$ cat config.mk
export PLATFORM = ihp-sg13g2
export DESIGN_NAME = if_id_hazard_ctrl
export DESIGN_NICKNAME = d
export VERILOG_FILES = /design/src/rtl/pipe_ctrl_pkg.sv /design/src/rtl/if_id_hazard_ctrl_hazard_match.sv /design/src/rtl/if_id_hazard_ctrl.sv
export SDC_FILE = /design/constraint.sdc
export NUM_CORES = 1
export LEC_CHECK = 0
export ABC_AREA = 0
export BUFFER_PORTS_ARGS = -buffer_cell sg13g2_buf_2
export CAP_MARGIN = 20
export CORE_AREA = 25 25 88 91
export CTS_CLUSTER_DIAMETER = 120
export CTS_CLUSTER_SIZE = 8
export DETAILED_ROUTE_END_ITERATION = 10
export DIE_AREA = 0 0 113 116
export GPL_TIMING_DRIVEN = 0
export PLACE_DENSITY = 0.43
export REMOVE_ABC_BUFFERS = 1
export SLEW_MARGIN = 20
export SYNTH_ARGS = -nofsm -noshare
export SYNTH_HDL_FRONTEND = slang
export SYNTH_SLANG_ARGS = --single-unit
$ cat constraint.sdc
create_clock -name clk -period 1.05 [get_ports clk]
set_input_delay 0.105 -clock clk [delete_from_list [all_inputs] [get_ports clk]]
set_output_delay 0.105 -clock clk [all_outputs]
set_load 0.05 [all_outputs]
$ cat src/rtl/pipe_ctrl_pkg.sv
// Purpose: shared types and constants for the pipeline hazard/flush controllers.
// Latency: n/a (package only).
// Backpressure: n/a (package only).
//
// Contents: controller state enum, register-address width, stall-cycle
// constants for branch-operand hazards, the hardwired zero register index,
// and the packed hazard-class vector produced by hazard_match.
package pipe_ctrl_pkg;

    localparam int RA_W          = 5;
    localparam int ALU_BR_STALL  = 1;
    localparam int LOAD_BR_STALL = 2;
    // Down-counter width; must hold max(LOAD_BR_STALL, ALU_BR_STALL) - 1.
    localparam int CNT_W         = 2;
    // Register 0 is hardwired to zero, so writing it never creates a dependency.
    localparam int ZERO_REG      = 0;

    typedef enum logic {
        RUN  = 1'b0,
        HOLD = 1'b1
    } state_t;

    // One bit per hazard class seen for the instruction in ID.
    typedef struct packed {
        logic h_load;
        logic h_alu_br;
        logic h_mem_br;
    } hz_t;

endpackage

$ cat src/rtl/if_id_hazard_ctrl_hazard_match.sv
// Purpose: classify operand hazards of the ID instruction against EX/MEM producers.
// Latency: purely combinational, same cycle.
// Backpressure: none; the caller turns the returned stall need into stalls.
//
// Ports:
//   rs_IF_ID/rt_IF_ID        source fields of the instruction in ID
//   branch_IF_ID/jump_IF_ID  ID instruction is a conditional branch / jump
//   memread_ID_EX, regwrite_ID_EX, rd_ID_EX   EX-stage producer
//   memread_EX_MEM, rd_EX_MEM                 MEM-stage producer
//   hz                       per-class hazard flags
//   need                     stall cycles required (max over classes, 0 if none)
module hazard_match
    import pipe_ctrl_pkg::*;
#(
    parameter int RA_W          = pipe_ctrl_pkg::RA_W,
    parameter int ALU_BR_STALL  = pipe_ctrl_pkg::ALU_BR_STALL,
    parameter int LOAD_BR_STALL = pipe_ctrl_pkg::LOAD_BR_STALL,
    parameter int CNT_W         = pipe_ctrl_pkg::CNT_W
) (
    input  logic [RA_W-1:0] rs_IF_ID,
    input  logic [RA_W-1:0] rt_IF_ID,
    input  logic            branch_IF_ID,
    input  logic            jump_IF_ID,
    input  logic            memread_ID_EX,
    input  logic            regwrite_ID_EX,
    input  logic [RA_W-1:0] rd_ID_EX,
    input  logic            memread_EX_MEM,
    input  logic [RA_W-1:0] rd_EX_MEM,
    output hz_t             hz,
    output logic [CNT_W:0]  need
);

    localparam int NW = CNT_W + 1;
    localparam logic [RA_W-1:0] ZERO_RA = RA_W'(ZERO_REG);
    localparam logic [NW-1:0]   ONE_N   = NW'(1);
    localparam logic [NW-1:0]   ALU_N   = NW'(ALU_BR_STALL);
    localparam logic [NW-1:0]   LOAD_N  = NW'(LOAD_BR_STALL);

    logic ex_rs, ex_rt, mem_rs, mem_rt;
    logic [NW-1:0] load_need;

    // A destination of r0 never matches: nothing is actually written.
    assign ex_rs  = (rd_ID_EX  != ZERO_RA) && (rd_ID_EX  == rs_IF_ID);
    assign ex_rt  = (rd_ID_EX  != ZERO_RA) && (rd_ID_EX  == rt_IF_ID);
    assign mem_rs = (rd_EX_MEM != ZERO_RA) && (rd_EX_MEM == rs_IF_ID);
    assign mem_rt = (rd_EX_MEM != ZERO_RA) && (rd_EX_MEM == rt_IF_ID);

    // The rt field of a jump is part of the target, not a source operand.
    assign hz.h_load   = memread_ID_EX & (ex_rs | (ex_rt & ~jump_IF_ID));
    assign hz.h_alu_br = branch_IF_ID & regwrite_ID_EX & ~memread_ID_EX & (ex_rs | ex_rt);
    assign hz.h_mem_br = branch_IF_ID & memread_EX_MEM & (mem_rs | mem_rt);

    // A load feeding a branch must also clear the ID comparator, hence the longer wait.
    assign load_need = branch_IF_ID ? LOAD_N : ONE_N;

    always_comb begin
        need = '0;
        if (hz.h_mem_br && (ONE_N > need)) begin
            need = ONE_N;
        end
        if (hz.h_alu_br && (ALU_N > need)) begin
            need = ALU_N;
        end
        if (hz.h_load && (load_need > need)) begin
            need = load_need;
        end
    end

endmodule

$ cat src/rtl/if_id_hazard_ctrl.sv
// Purpose: sequence PC / IF/ID hold, IF/ID flush and ID/EX bubble for ID-stage branches.
// Latency: outputs combinational from state and inputs; state advances on rising clk.
// Backpressure: stall holds PC and IF/ID for 1..LOAD_BR_STALL cycles; stall beats flush.
//
// Ports:
//   clk, reset (async, active-low)
//   rs_IF_ID, rt_IF_ID, branch_IF_ID, BEQ_IF_ID, BNE_IF_ID, jump_IF_ID, branch_taken
//   memread_ID_EX, regwrite_ID_EX, rd_ID_EX, memread_EX_MEM, rd_EX_MEM
//   stall         hold PC and IF/ID
//   stall_branch  flush IF/ID on next edge
//   bubble_ID_EX  load a NOP into ID/EX on next edge
//   stall_cycles, flush_count  saturating event counters, present only when
//                              HAZARD_PERF_CNT_EN is defined
module if_id_hazard_ctrl
    import pipe_ctrl_pkg::*;
#(
    parameter int RA_W          = pipe_ctrl_pkg::RA_W,
    parameter int ALU_BR_STALL  = pipe_ctrl_pkg::ALU_BR_STALL,
    parameter int LOAD_BR_STALL = pipe_ctrl_pkg::LOAD_BR_STALL,
    parameter int CNT_W         = pipe_ctrl_pkg::CNT_W
) (
    input  logic            clk,
    input  logic            reset,
    input  logic [RA_W-1:0] rs_IF_ID,
    input  logic [RA_W-1:0] rt_IF_ID,
    input  logic            branch_IF_ID,
    input  logic            BEQ_IF_ID,
    input  logic            BNE_IF_ID,
    input  logic            jump_IF_ID,
    input  logic            branch_taken,
    input  logic            memread_ID_EX,
    input  logic            regwrite_ID_EX,
    input  logic [RA_W-1:0] rd_ID_EX,
    input  logic            memread_EX_MEM,
    input  logic [RA_W-1:0] rd_EX_MEM,
    output logic            stall,
    output logic            stall_branch,
    output logic            bubble_ID_EX
`ifdef HAZARD_PERF_CNT_EN
    ,
    output logic [31:0]     stall_cycles,
    output logic [31:0]     flush_count
`endif
);

    localparam int NW = CNT_W + 1;

    state_t             state, state_nxt;
    logic [CNT_W-1:0]   cnt, cnt_nxt;
    hz_t                hz;
    logic [NW-1:0]      need;
    logic               stall_c, flush_c;

    hazard_match #(
        .RA_W          (RA_W),
        .ALU_BR_STALL  (ALU_BR_STALL),
        .LOAD_BR_STALL (LOAD_BR_STALL),
        .CNT_W         (CNT_W)
    ) u_hazard_match (
        .rs_IF_ID       (rs_IF_ID),
        .rt_IF_ID       (rt_IF_ID),
        .branch_IF_ID   (branch_IF_ID),
        .jump_IF_ID     (jump_IF_ID),
        .memread_ID_EX  (memread_ID_EX),
        .regwrite_ID_EX (regwrite_ID_EX),
        .rd_ID_EX       (rd_ID_EX),
        .memread_EX_MEM (memread_EX_MEM),
        .rd_EX_MEM      (rd_EX_MEM),
        .hz             (hz),
        .need           (need)
    );

    always_ff @(posedge clk or negedge reset) begin
        if (!reset) begin
            state <= RUN;
            cnt   <= '0;
        end else begin
            state <= state_nxt;
            cnt   <= cnt_nxt;
        end
    end

    always_comb begin
        state_nxt = state;
        cnt_nxt   = cnt;
        stall_c   = 1'b0;
        flush_c   = 1'b0;
        case (state)
            RUN: begin
                if (need != '0) begin
                    // The first stall cycle is spent here; HOLD covers the rest.
                    stall_c = 1'b1;
                    if (need > NW'(1)) begin
                        state_nxt = HOLD;
                        cnt_nxt   = CNT_W'(need - NW'(1));
                    end
                end else begin
                    flush_c = jump_IF_ID |
                              (branch_IF_ID & branch_taken & (BEQ_IF_ID | BNE_IF_ID));
                end
            end
            HOLD: begin
                // Comparator result is stale while operands are pending: ignore branch_taken.
                stall_c = 1'b1;
                cnt_nxt = cnt - CNT_W'(1);
                if (cnt == CNT_W'(1)) begin
                    state_nxt = RUN;
                end
            end
            default: begin
                state_nxt = RUN;
                cnt_nxt   = '0;
            end
        endcase
    end

    // Outputs are forced quiet for as long as reset is held, independent of inputs.
    assign stall        = reset & stall_c;
    assign bubble_ID_EX = reset & stall_c;
    assign stall_branch = reset & flush_c;

`ifdef HAZARD_PERF_CNT_EN
    always_ff @(posedge clk or negedge reset) begin
        if (!reset) begin
            stall_cycles <= '0;
            flush_count  <= '0;
        end else begin
            if (stall && (stall_cycles != 32'hFFFF_FFFF)) begin
                stall_cycles <= stall_cycles + 32'd1;
            end
            if (stall_branch && (flush_count != 32'hFFFF_FFFF)) begin
                flush_count <= flush_count + 32'd1;
            end
        end
    end
`endif

endmodule

==> results_dict.tcl, run 1 <==
set metrics [dict create \
    max_slew_margin 0.946 \
    ctsHoldBuffers 0 \
    critPathMaxFanout 2 \
    crit_cells 9 \
    rr_worst_depth 3 \
    p_sw_frac 0.274 \
    p_clk_frac 0.165 \
    synth_area_leaders "xor2_1 27%, dfrbpq_1 17%, xnor2_1 8.5%" \
    initial_core_util 0.214 \
    critPathBufInv 3 \
    fp.dieW_microns 113 \
    cp_slowest_cell "nor4_2" \
    clockRootBuffer "buf_2" \
    setup_ws_ps -10.4 \
    comb_power_share 0.443 \
    fin_area_sq_mm 0.00152 \
    regArea_sq_um 147 \
    p_leak_uw 0.169 \
    cts_tree "built" \
    coreArea_sq_mm 0.00401 \
    vdd_drop_max_v 0.00125 \
    clkLatencyLatePin_ps 140 \
    period_minus_slack_ps 1060 \
    syn_inst 62 \
    port_buffers 32 \
    n_fill_cell 268 \
    clockBufferDepth 2 \
    dr_wl_metal4_microns 87 \
    yosysSeqAreaShare 0.171 \
    ys_top_cells_by_count "16 x xor2_1, 5 x xnor2_1" \
    setup_viol 3 \
    fin_nets 130 \
    globalRouteOverflowTotal 0 \
    placed_cell_area_sq_mm 0.00114 \
    ys_warn_count 1 \
    cp.arrival_ps 960 \
    multi_input_area_sq_um 724 \
    drt-metal2-wl_microns 1320 \
    slew_viol_final 0 \
    first_pass_iters 4 \
    grt_pass1_wl_microns 4110 \
    worstMarginPinSlew_ps 135 \
    synth_ff_type "dfrbpq_1" \
    yosysTopAreaCellShare 0.271 \
    synth.most_common_cell "xor2_1" \
    final_antenna_net_count 0 \
    cap_viol_max_count 0 \
    path_class "in -> out" \
    hold_path.class "in -> async" \
    drtIter0Drc 51 \
    crit_chain "buf_16 > xor2_1 > nor3_2 > a22oi_1 > nor4_2 > nor4_2 > buf_1 > nor2b_2 > buf_8" \
    die-area_sq_mm 0.0131 \
    fanout_violations 0 \
    syn_avg_cell_area_sq_um 13.8 \
    cts_buffers 3 \
    rows 17 \
    switching_power_uw 160 \
    endpoint_kind "output pin" \
    crit_required_ps 940 \
    p_total_uw 586 \
    internal-power_uw 425 \
    netlist_area_sq_um 858 \
    post_drt_wl_per_cell_microns 28.1 \
    synth_largest_area_cell "xor2_1" \
    diodes 0 \
    rsz0062_at_grt "yes" \
    finClkSkew_ps 1.55 \
    synth-seq-cells 3 \
    clk_pin_slew_ps 30 \
    num_io_pins 33 \
    drive_gt1_frac 0.485 \
    gr-usage-all-layers 0.0298 \
    seq_power_share 0.392 \
    vias 523 \
    htree_levels 1 \
    violations "setup timing" \
    cpMostUsedCell "nor4_2" \
    wl_metal3_microns 1380 \
    cts.sinks 3 \
    tns_ps -21.5 \
    postRouteWirelength_microns 2780 \
    power.density_mw_per_mm2 386 \
    fmax_ghz 0.943 \
    cp_top_family "simple AND/OR/NAND/NOR gates" \
    final-hold-violation-count 0 \
    routed_via_density 5.28 \
    grt_pass1_vias 635 \
    gp_congestion 0.590 \
    drc 0 \
    hpwl_microns 2330 \
    cp-start-kind "input pin" \
    taps 0 \
    die_h_microns 116 \
    timing.final.crit_share 1.01 \
    status "complete, but fails checks" \
    area_growth_pct 76.7 \
    grt_start_max_net_pins 8 \
    synth.distinct_cells 22 \
    antenna_found_initial 0 \
    critical-path-max-stage-delay_ps 120 \
]
[sequential cells by signal, summed over array words and instances (netlist names)]
name   flops
state      1
cnt        2
[what timing repair did]
action	4_1_cts	5_1_grt
setup buffers	1	1
pin swaps	17	7
gates resized for setup	20	7
endpoints found under the setup margin	3	3
endpoints found under the hold margin	0	0
[cells in the final DEF (no fill, tap or decap)]
master,netlist,layout
a21o_1,1,1
a21oi_1,2,1
a21oi_2,0,1
a22oi_1,2,2
and2_1,3,3
and3_1,1,1
buf_1,1,2
buf_16,0,3
buf_2,0,19
buf_8,0,13
dfrbpq_1,3,3
inv_1,2,3
nand2_1,1,1
nand2_2,1,1
nand2b_1,2,2
nand3_1,3,3
nor2_1,3,2
nor2_2,0,1
nor2b_1,2,1
nor2b_2,1,2
nor3_1,3,2
nor3_2,3,4
nor4_2,3,4
o21ai_1,3,3
xnor2_1,5,5
xor2_1,16,16
[cell type report]
type	count	share of cell area
multi-input combinational	56	0.477
timing repair buffer	34	0.397
sequential	3	0.0969
clock buffer	3	0.0179
inverter	2	0.00718
clock inverter	1	0.00359
[per-layer routing]
metal / vias to the layer above / global-route usage / share of wire
Metal2: 223 / 0.0661 / 0.47
Metal4: 0 / 0 / 0.031
Metal3: 10 / 0.0540 / 0.50
Metal5: - / 0 / 0
Metal1: 290 / - / -
[path summary, 6_finish.rpt]
| path | from | slack, ps | endpoint |
|---|---|---|---|
| hold reg to reg | cnt[1]$_DFFE_PN0P_ | 370 | state$_DFF_PN0_ |
| setup / recovery | rs_IF_ID[0] | -10 | bubble_ID_EX |
| hold / removal | reset | 170 | cnt[1]$_DFFE_PN0P_ |
| max in group asynchronous | reset | 860 | state$_DFF_PN0_ |
| setup reg to reg | cnt[0]$_DFFE_PN0P_ | 450 | cnt[1]$_DFFE_PN0P_ |
| min in group clk | branch_IF_ID | 170 | cnt[0]$_DFFE_PN0P_ |
[worst register-to-register path, delay by kind of cell, from the launching register on]
kind / cells / stage delay [ps]
AOI/OAI and AO/OA: 1 / 70
and+or+nand+nor: 1 / 100
DFF: 1 / 210
xor gates and xnor gates: 1 / 110
[metrics by stage]
step | instances | utilization | worst slack (ps) | hold slack [ps]
after floorplan | 61 | - | -292 | 202
after global placement | 93 | 0.285 | -68.8 | 304
after detailed placement | 93 | 0.285 | -78.5 | 309
after CTS | 98 | 0.352 | -40.7 | 170
after global routing | 99 | 0.378 | -75.4 | 167
final | 99 | 0.378 | -10.4 | 167
[power by group through the flow]
stage | Sequential [uW] | Clock, uW | Combinational [uW]
2_1_floorplan | 224 | 0 | 119
3_3_place_gp | 230 | 0 | 191
3_5_place_dp | 230 | 0 | 196
4_1_cts | 231 | 98.0 | 240
5_1_grt | 233 | 112 | 282
6_report | 229 | 96.7 | 260
[cells by family after synthesis]
| kind of cell | Yosys count | share of synthesized area |
|---|---|---|
| and+or+nand+nor | 27 | 0.359 |
| xor gates and xnor gates | 21 | 0.355 |
| AOI/OAI and AO/OA | 8 | 0.0929 |
| DFF | 3 | 0.171 |
| buffers and inverters | 3 | 0.0211 |
Note: power is estimated with default switching activity, not from simulation.
==> run 2, diff against run 1 <==
SKIP_LAST_GASP = 1   (was default)
==> run 2 against run 1 <==
Against the previous run: non-clock buffer count is the same; utilization unchanged; critical endpoint unchanged; the run still ends with setup timing unresolved; via count decreased by 0.38%; register-to-register slack about the same; largest cell class unchanged; count of clock-buffer cells in the layout did not move; combinational power hardly changed; first-iteration DRC count did not move; clock skew did not move.
==> results_dict.tcl, run 2 (synthesis results as in run 1) <==
set metrics [dict create \
    port_buffers 32 \
    endpoint_kind "output pin" \
    critical_path.startpoint "rs_IF_ID[0]" \
    fanout_violations 0 \
    n_fill_cell 268 \
    rsz0062_at_grt "yes" \
    routed_via_density 5.26 \
    cts_tree "built" \
    status "complete, but fails checks" \
    vdd_drop_max_v 0.00125 \
    rows 17 \
    taps 0 \
    coreArea_sq_mm 0.00401 \
    hold_path.class "in -> async" \
    period_minus_slack_ps 1060 \
    die-area_sq_mm 0.0131 \
    grt_start_max_net_pins 8 \
    first_pass_iters 4 \
    drtIter0Drc 51 \
    comb_power_share 0.443 \
    seq_power_share 0.392 \
    timing.final.crit_share 1.01 \
    clockRootBuffer "buf_2" \
    hpwl_microns 2330 \
    postRouteWirelength_microns 2780 \
    p_leak_uw 0.169 \
    violations "setup timing" \
    r2r_end "cnt[1]$_DFFE_PN0P_" \
    fin_nets 130 \
    internal-power_uw 425 \
    rrSetupSlack_ps 450 \
    drive_gt1_frac 0.485 \
    clockBufferDepth 2 \
    finClkSkew_ps 1.55 \
    hold_ws_ps 167 \
    gp_congestion 0.590 \
    path_class "in -> out" \
    clkLatencyLatePin_ps 140 \
    setup_ws_ps -10.7 \
    clk_pin_slew_ps 30 \
    post_drt_wl_per_cell_microns 28.1 \
    p_sw_frac 0.274 \
    final_antenna_net_count 0 \
    final_util 0.378 \
    globalRouteOverflowTotal 0 \
    power.density_mw_per_mm2 386 \
    reg.largest.list "cnt x2, state x1" \
    p_clk_frac 0.165 \
    cp-start-kind "input pin" \
    crit_required_ps 940 \
    final-hold-violation-count 0 \
    layout_common_cells "19 x buf_2, 16 x xor2_1, 13 x buf_8, 5 x xnor2_1" \
    fin_area_sq_mm 0.00152 \
    placed_cell_area_sq_mm 0.00114 \
    gr-usage-all-layers 0.0298 \
    area_growth_pct 76.7 \
    largest_reg_flops 2 \
    drc 0 \
    num_io_pins 33 \
    max_slew_margin 0.946 \
    fp.dieW_microns 113 \
    ctsHoldBuffers 0 \
    vias 521 \
    setup_viol 3 \
    worstMarginPinSlew_ps 135 \
    diodes 0 \
    htree_levels 1 \
    cp.arrival_ps 960 \
    critPathMaxFanout 2 \
    initial_core_util 0.214 \
    grt_pass1_vias 635 \
    die_h_microns 116 \
    regArea_sq_um 147 \
    grt_pass1_wl_microns 4110 \
    largest-register "cnt" \
    antenna_found_initial 0 \
    rr_worst_depth 3 \
    layout_commonest_cell "buf_2" \
    fmax_ghz 0.943 \
    rr_startpoint "cnt[0]$_DFFE_PN0P_" \
    multi_input_area_sq_um 724 \
    tns_ps -22.2 \
    switching_power_uw 160 \
    slew_viol_final 0 \
    cts.sinks 3 \
    cap_viol_max_count 0 \
    cts_buffers 3 \
]
==> run 2: cell counts in the layout (fill, tap and decap cells not counted) <==
Identical to the previous run, type by type.
==> run 2: power by group through the flow <==
stage	registers, uW	logic (uW)	clock network, uW
3_3_place_gp	230	191	0
3_5_place_dp	230	196	0
4_1_cts	231	240	98.0
2_1_floorplan	224	119	0
6_report	229	259	96.7
5_1_grt	233	282	112
==> run 2: cell type report <==
class | instances | area share
inverter | 2 | 0.00718
sequential | 3 | 0.0969
clock buffer | 3 | 0.0179
multi-input combinational | 56 | 0.477
timing repair buffer | 34 | 0.397
clock inverter | 1 | 0.00359
==> run 2: how the worst max path moves through the flow <==
stage | endpoint | slack [ps] | depth (start not counted)
6_report | bubble_ID_EX | -10 | 9
5_1_grt | stall_branch | -80 | 8
4_1_cts | stall_branch | -40 | 8
3_5_place_dp | stall_branch | -80 | 8
3_3_place_gp | stall_branch | -70 | 8
2_1_floorplan | bubble_ID_EX | -290 | 6
==> run 2: through the flow <==
step	total power (uW)	setup slack [ps]	std cells
CTS	569	-40.7	98
global route	626	-80.8	99
finish	586	-10.7	99
global placement	421	-68.8	93
floorplan	343	-292	61
detailed placement	426	-78.5	93
==> run 2: critical path, stage by stage <==
cell and delay, ps:
buf_16 60, xor2_1 100, nor3_2 110, a22oi_1 110, nor4_2 120, nor4_2 70
buf_1 80, nor2b_2 90, buf_8 110
==> run 2: routing by layer <==
layer,part of all wire,wire (microns),GRT usage
Metal4,0.031,87,0
Metal5,0,0,0
Metal3,0.49,1370,0.0540
Metal2,0.47,1320,0.0661
==> run 2: what timing repair did <==
item / CTS / global route
pin swaps: 17 / 6
gates resized for setup: 20 / 7
setup buffers: 1 / 1
setup endpoints to repair: 3 / 3
==> run 3, diff against run 2 <==
CORE_AREA = 18 18 81 84   (was 25 25 88 91)
DIE_AREA = 0 0 99 102   (was 0 0 113 116)
PLACE_DENSITY = default   (was 0.43)
==> run 3 against run 2 <==
Against the previous run: the run still ends with setup timing unresolved; combinational power is 4% lower; clock power is 3.2% lower; critical path depth is 1 lower; count of clock-buffer cells in the layout stayed put; final area is 3.3% lower; hold slack better by 2.0 ps; die area is 23% lower; sequential cell count stayed put; via count is 2.9% lower.
==> results_dict.tcl, run 3 (synthesis results as in run 1) <==
set metrics [dict create \
    timing.final.crit_share 1.02 \
    setup_ws_ps -19.4 \
    crit_required_ps 940 \
    p_leak_uw 0.171 \
    final_antenna_net_count 0 \
    taps 0 \
    finClkSkew_ps 1.10 \
    worstMarginPinSlew_ps 161 \
    fanout_violations 0 \
    cts_buffers 3 \
    clockRootBuffer "buf_2" \
    setup_viol 3 \
    fmax_ghz 0.935 \
    path_class "in -> out" \
    post_drt_wl_per_cell_microns 24.8 \
    max_slew_margin 0.936 \
    drive_gt1_frac 0.480 \
    fp.dieW_microns 99 \
    p_total_uw 570 \
    htree_levels 1 \
    grt_pass1_wl_microns 3780 \
    internal-power_uw 418 \
    ctsHoldBuffers 0 \
    cts_tree "built" \
    switching_power_uw 153 \
    comb_power_share 0.435 \
    num_io_pins 33 \
    endpoint_kind "output pin" \
    reg.largest.list "cnt x2, state x1" \
    clkLatencyLatePin_ps 130 \
    critPathMaxFanout 3 \
    port_buffers 32 \
    rr_worst_depth 3 \
    clk_pin_slew_ps 30 \
    n_fill_cell 271 \
    post-place-ws_ps -79.2 \
    clockBufferDepth 2 \
    cts.sinks 3 \
    grt_start_max_net_pins 8 \
    vias 506 \
    rows 17 \
    first_pass_iters 3 \
    instances_no_fill 98 \
    area_growth_pct 70.8 \
    power.density_mw_per_mm2 389 \
    die_h_microns 102 \
    drtIter0Drc 38 \
    final-hold-violation-count 0 \
    numPlacedInstances 93 \
    die-area_sq_mm 0.0101 \
    largest_reg_flops 2 \
    routed_via_density 5.16 \
    initial_core_util 0.214 \
    drc 0 \
    diodes 0 \
    status "complete, but fails checks" \
    cap_viol_max_count 0 \
    seq_power_share 0.401 \
    globalRouteOverflowTotal 0 \
    postRouteWirelength_microns 2430 \
    rsz0062_at_grt "yes" \
    hold_ws_ps 169 \
    coreArea_sq_mm 0.00401 \
    layout_commonest_cell "buf_2" \
    antenna_found_initial 0 \
    hpwl_microns 2070 \
    gr-usage-all-layers 0.0351 \
    largest-register "cnt" \
    slew_viol_final 0 \
    violations "setup timing" \
    gp_congestion 0.555 \
    grt_pass1_vias 565 \
    placed_cell_area_sq_mm 0.00114 \
    p_sw_frac 0.268 \
    p_clk_frac 0.164 \
    layout_common_cells "20 x buf_2, 16 x xor2_1, 13 x buf_8, 5 x xnor2_1, 4 x nor4_2" \
    hold_path.class "in -> async" \
    period_minus_slack_ps 1070 \
    fin_area_sq_mm 0.00147 \
    vdd_drop_max_v 0.00103 \
    cp.arrival_ps 960 \
    cp-start-kind "input pin" \
    fin_nets 129 \
]
-- run 3: cell types whose count changed in the layout (fill, tap and decap cells not counted) --
cell | previous run | this run
buf_16 | 3 | 2
nor3_2 | 4 | 3
buf_2 | 19 | 20
buf_1 | 2 | 1
nor3_1 | 2 | 3
-- run 3: metrics by stage --
step	utilization	setup TNS (ps)
floorplan	-	-584
global placement	0.285	-184
detailed placement	0.285	-236
CTS	0.355	-8.81
global route	0.366	-264
finish	0.366	-24.2
-- run 3: metal layers --
layer	vias up	share of wire	wire (microns)	track usage
Metal3	0	0.41	997	0.0528
Metal5	-	0	0	0
Metal4	0	0	0	0
Metal1	286	-	-	-
Metal2	220	0.59	1440	0.0917
-- run 3: power groups by stage --
stage	Clock [uW]	Sequential (uW)	Combinational [uW]
CTS	96.3	229	241
finish	93.6	229	248
detailed placement	0	231	193
global placement	0	227	187
floorplan	0	224	119
global route	105	236	269
-- run 3: final timing paths --
| check | from | end | slack, ps |
|---|---|---|---|
| setup / recovery | rd_ID_EX[0] | stall_branch | -20 |
| hold / removal | reset | state$_DFF_PN0_ | 170 |
| setup reg to reg | cnt[0]$_DFFE_PN0P_ | cnt[1]$_DFFE_PN0P_ | 450 |
| hold reg to reg | cnt[1]$_DFFE_PN0P_ | state$_DFF_PN0_ | 360 |
| max in group asynchronous | reset | cnt[1]$_DFFE_PN0P_ | 860 |
| min in group clk | branch_IF_ID | state$_DFF_PN0_ | 180 |
-- run 3: area by class of cell --
type,count,area [sq um],area share
inverter,2,10.9,0.00743
clock buffer,3,27.2,0.0186
clock inverter,1,5.44,0.00371
multi-input combinational,56,717,0.489
sequential,3,147,0.100
timing repair buffer,33,559,0.381
-- run 3: critical path: stages --
cell and delay, ps:
buf_8 50, xor2_1 130, nor3_2 80, a22oi_1 100
nor4_2 60, nor4_2 170, and3_1 180, buf_8 90
-- run 3: timing repair --
item                                    in CTS  in global routing
gates resized for setup                     22                  2
pin swaps                                   18                  0
setup buffers                                0                  1
endpoints found under the setup margin       3                  3
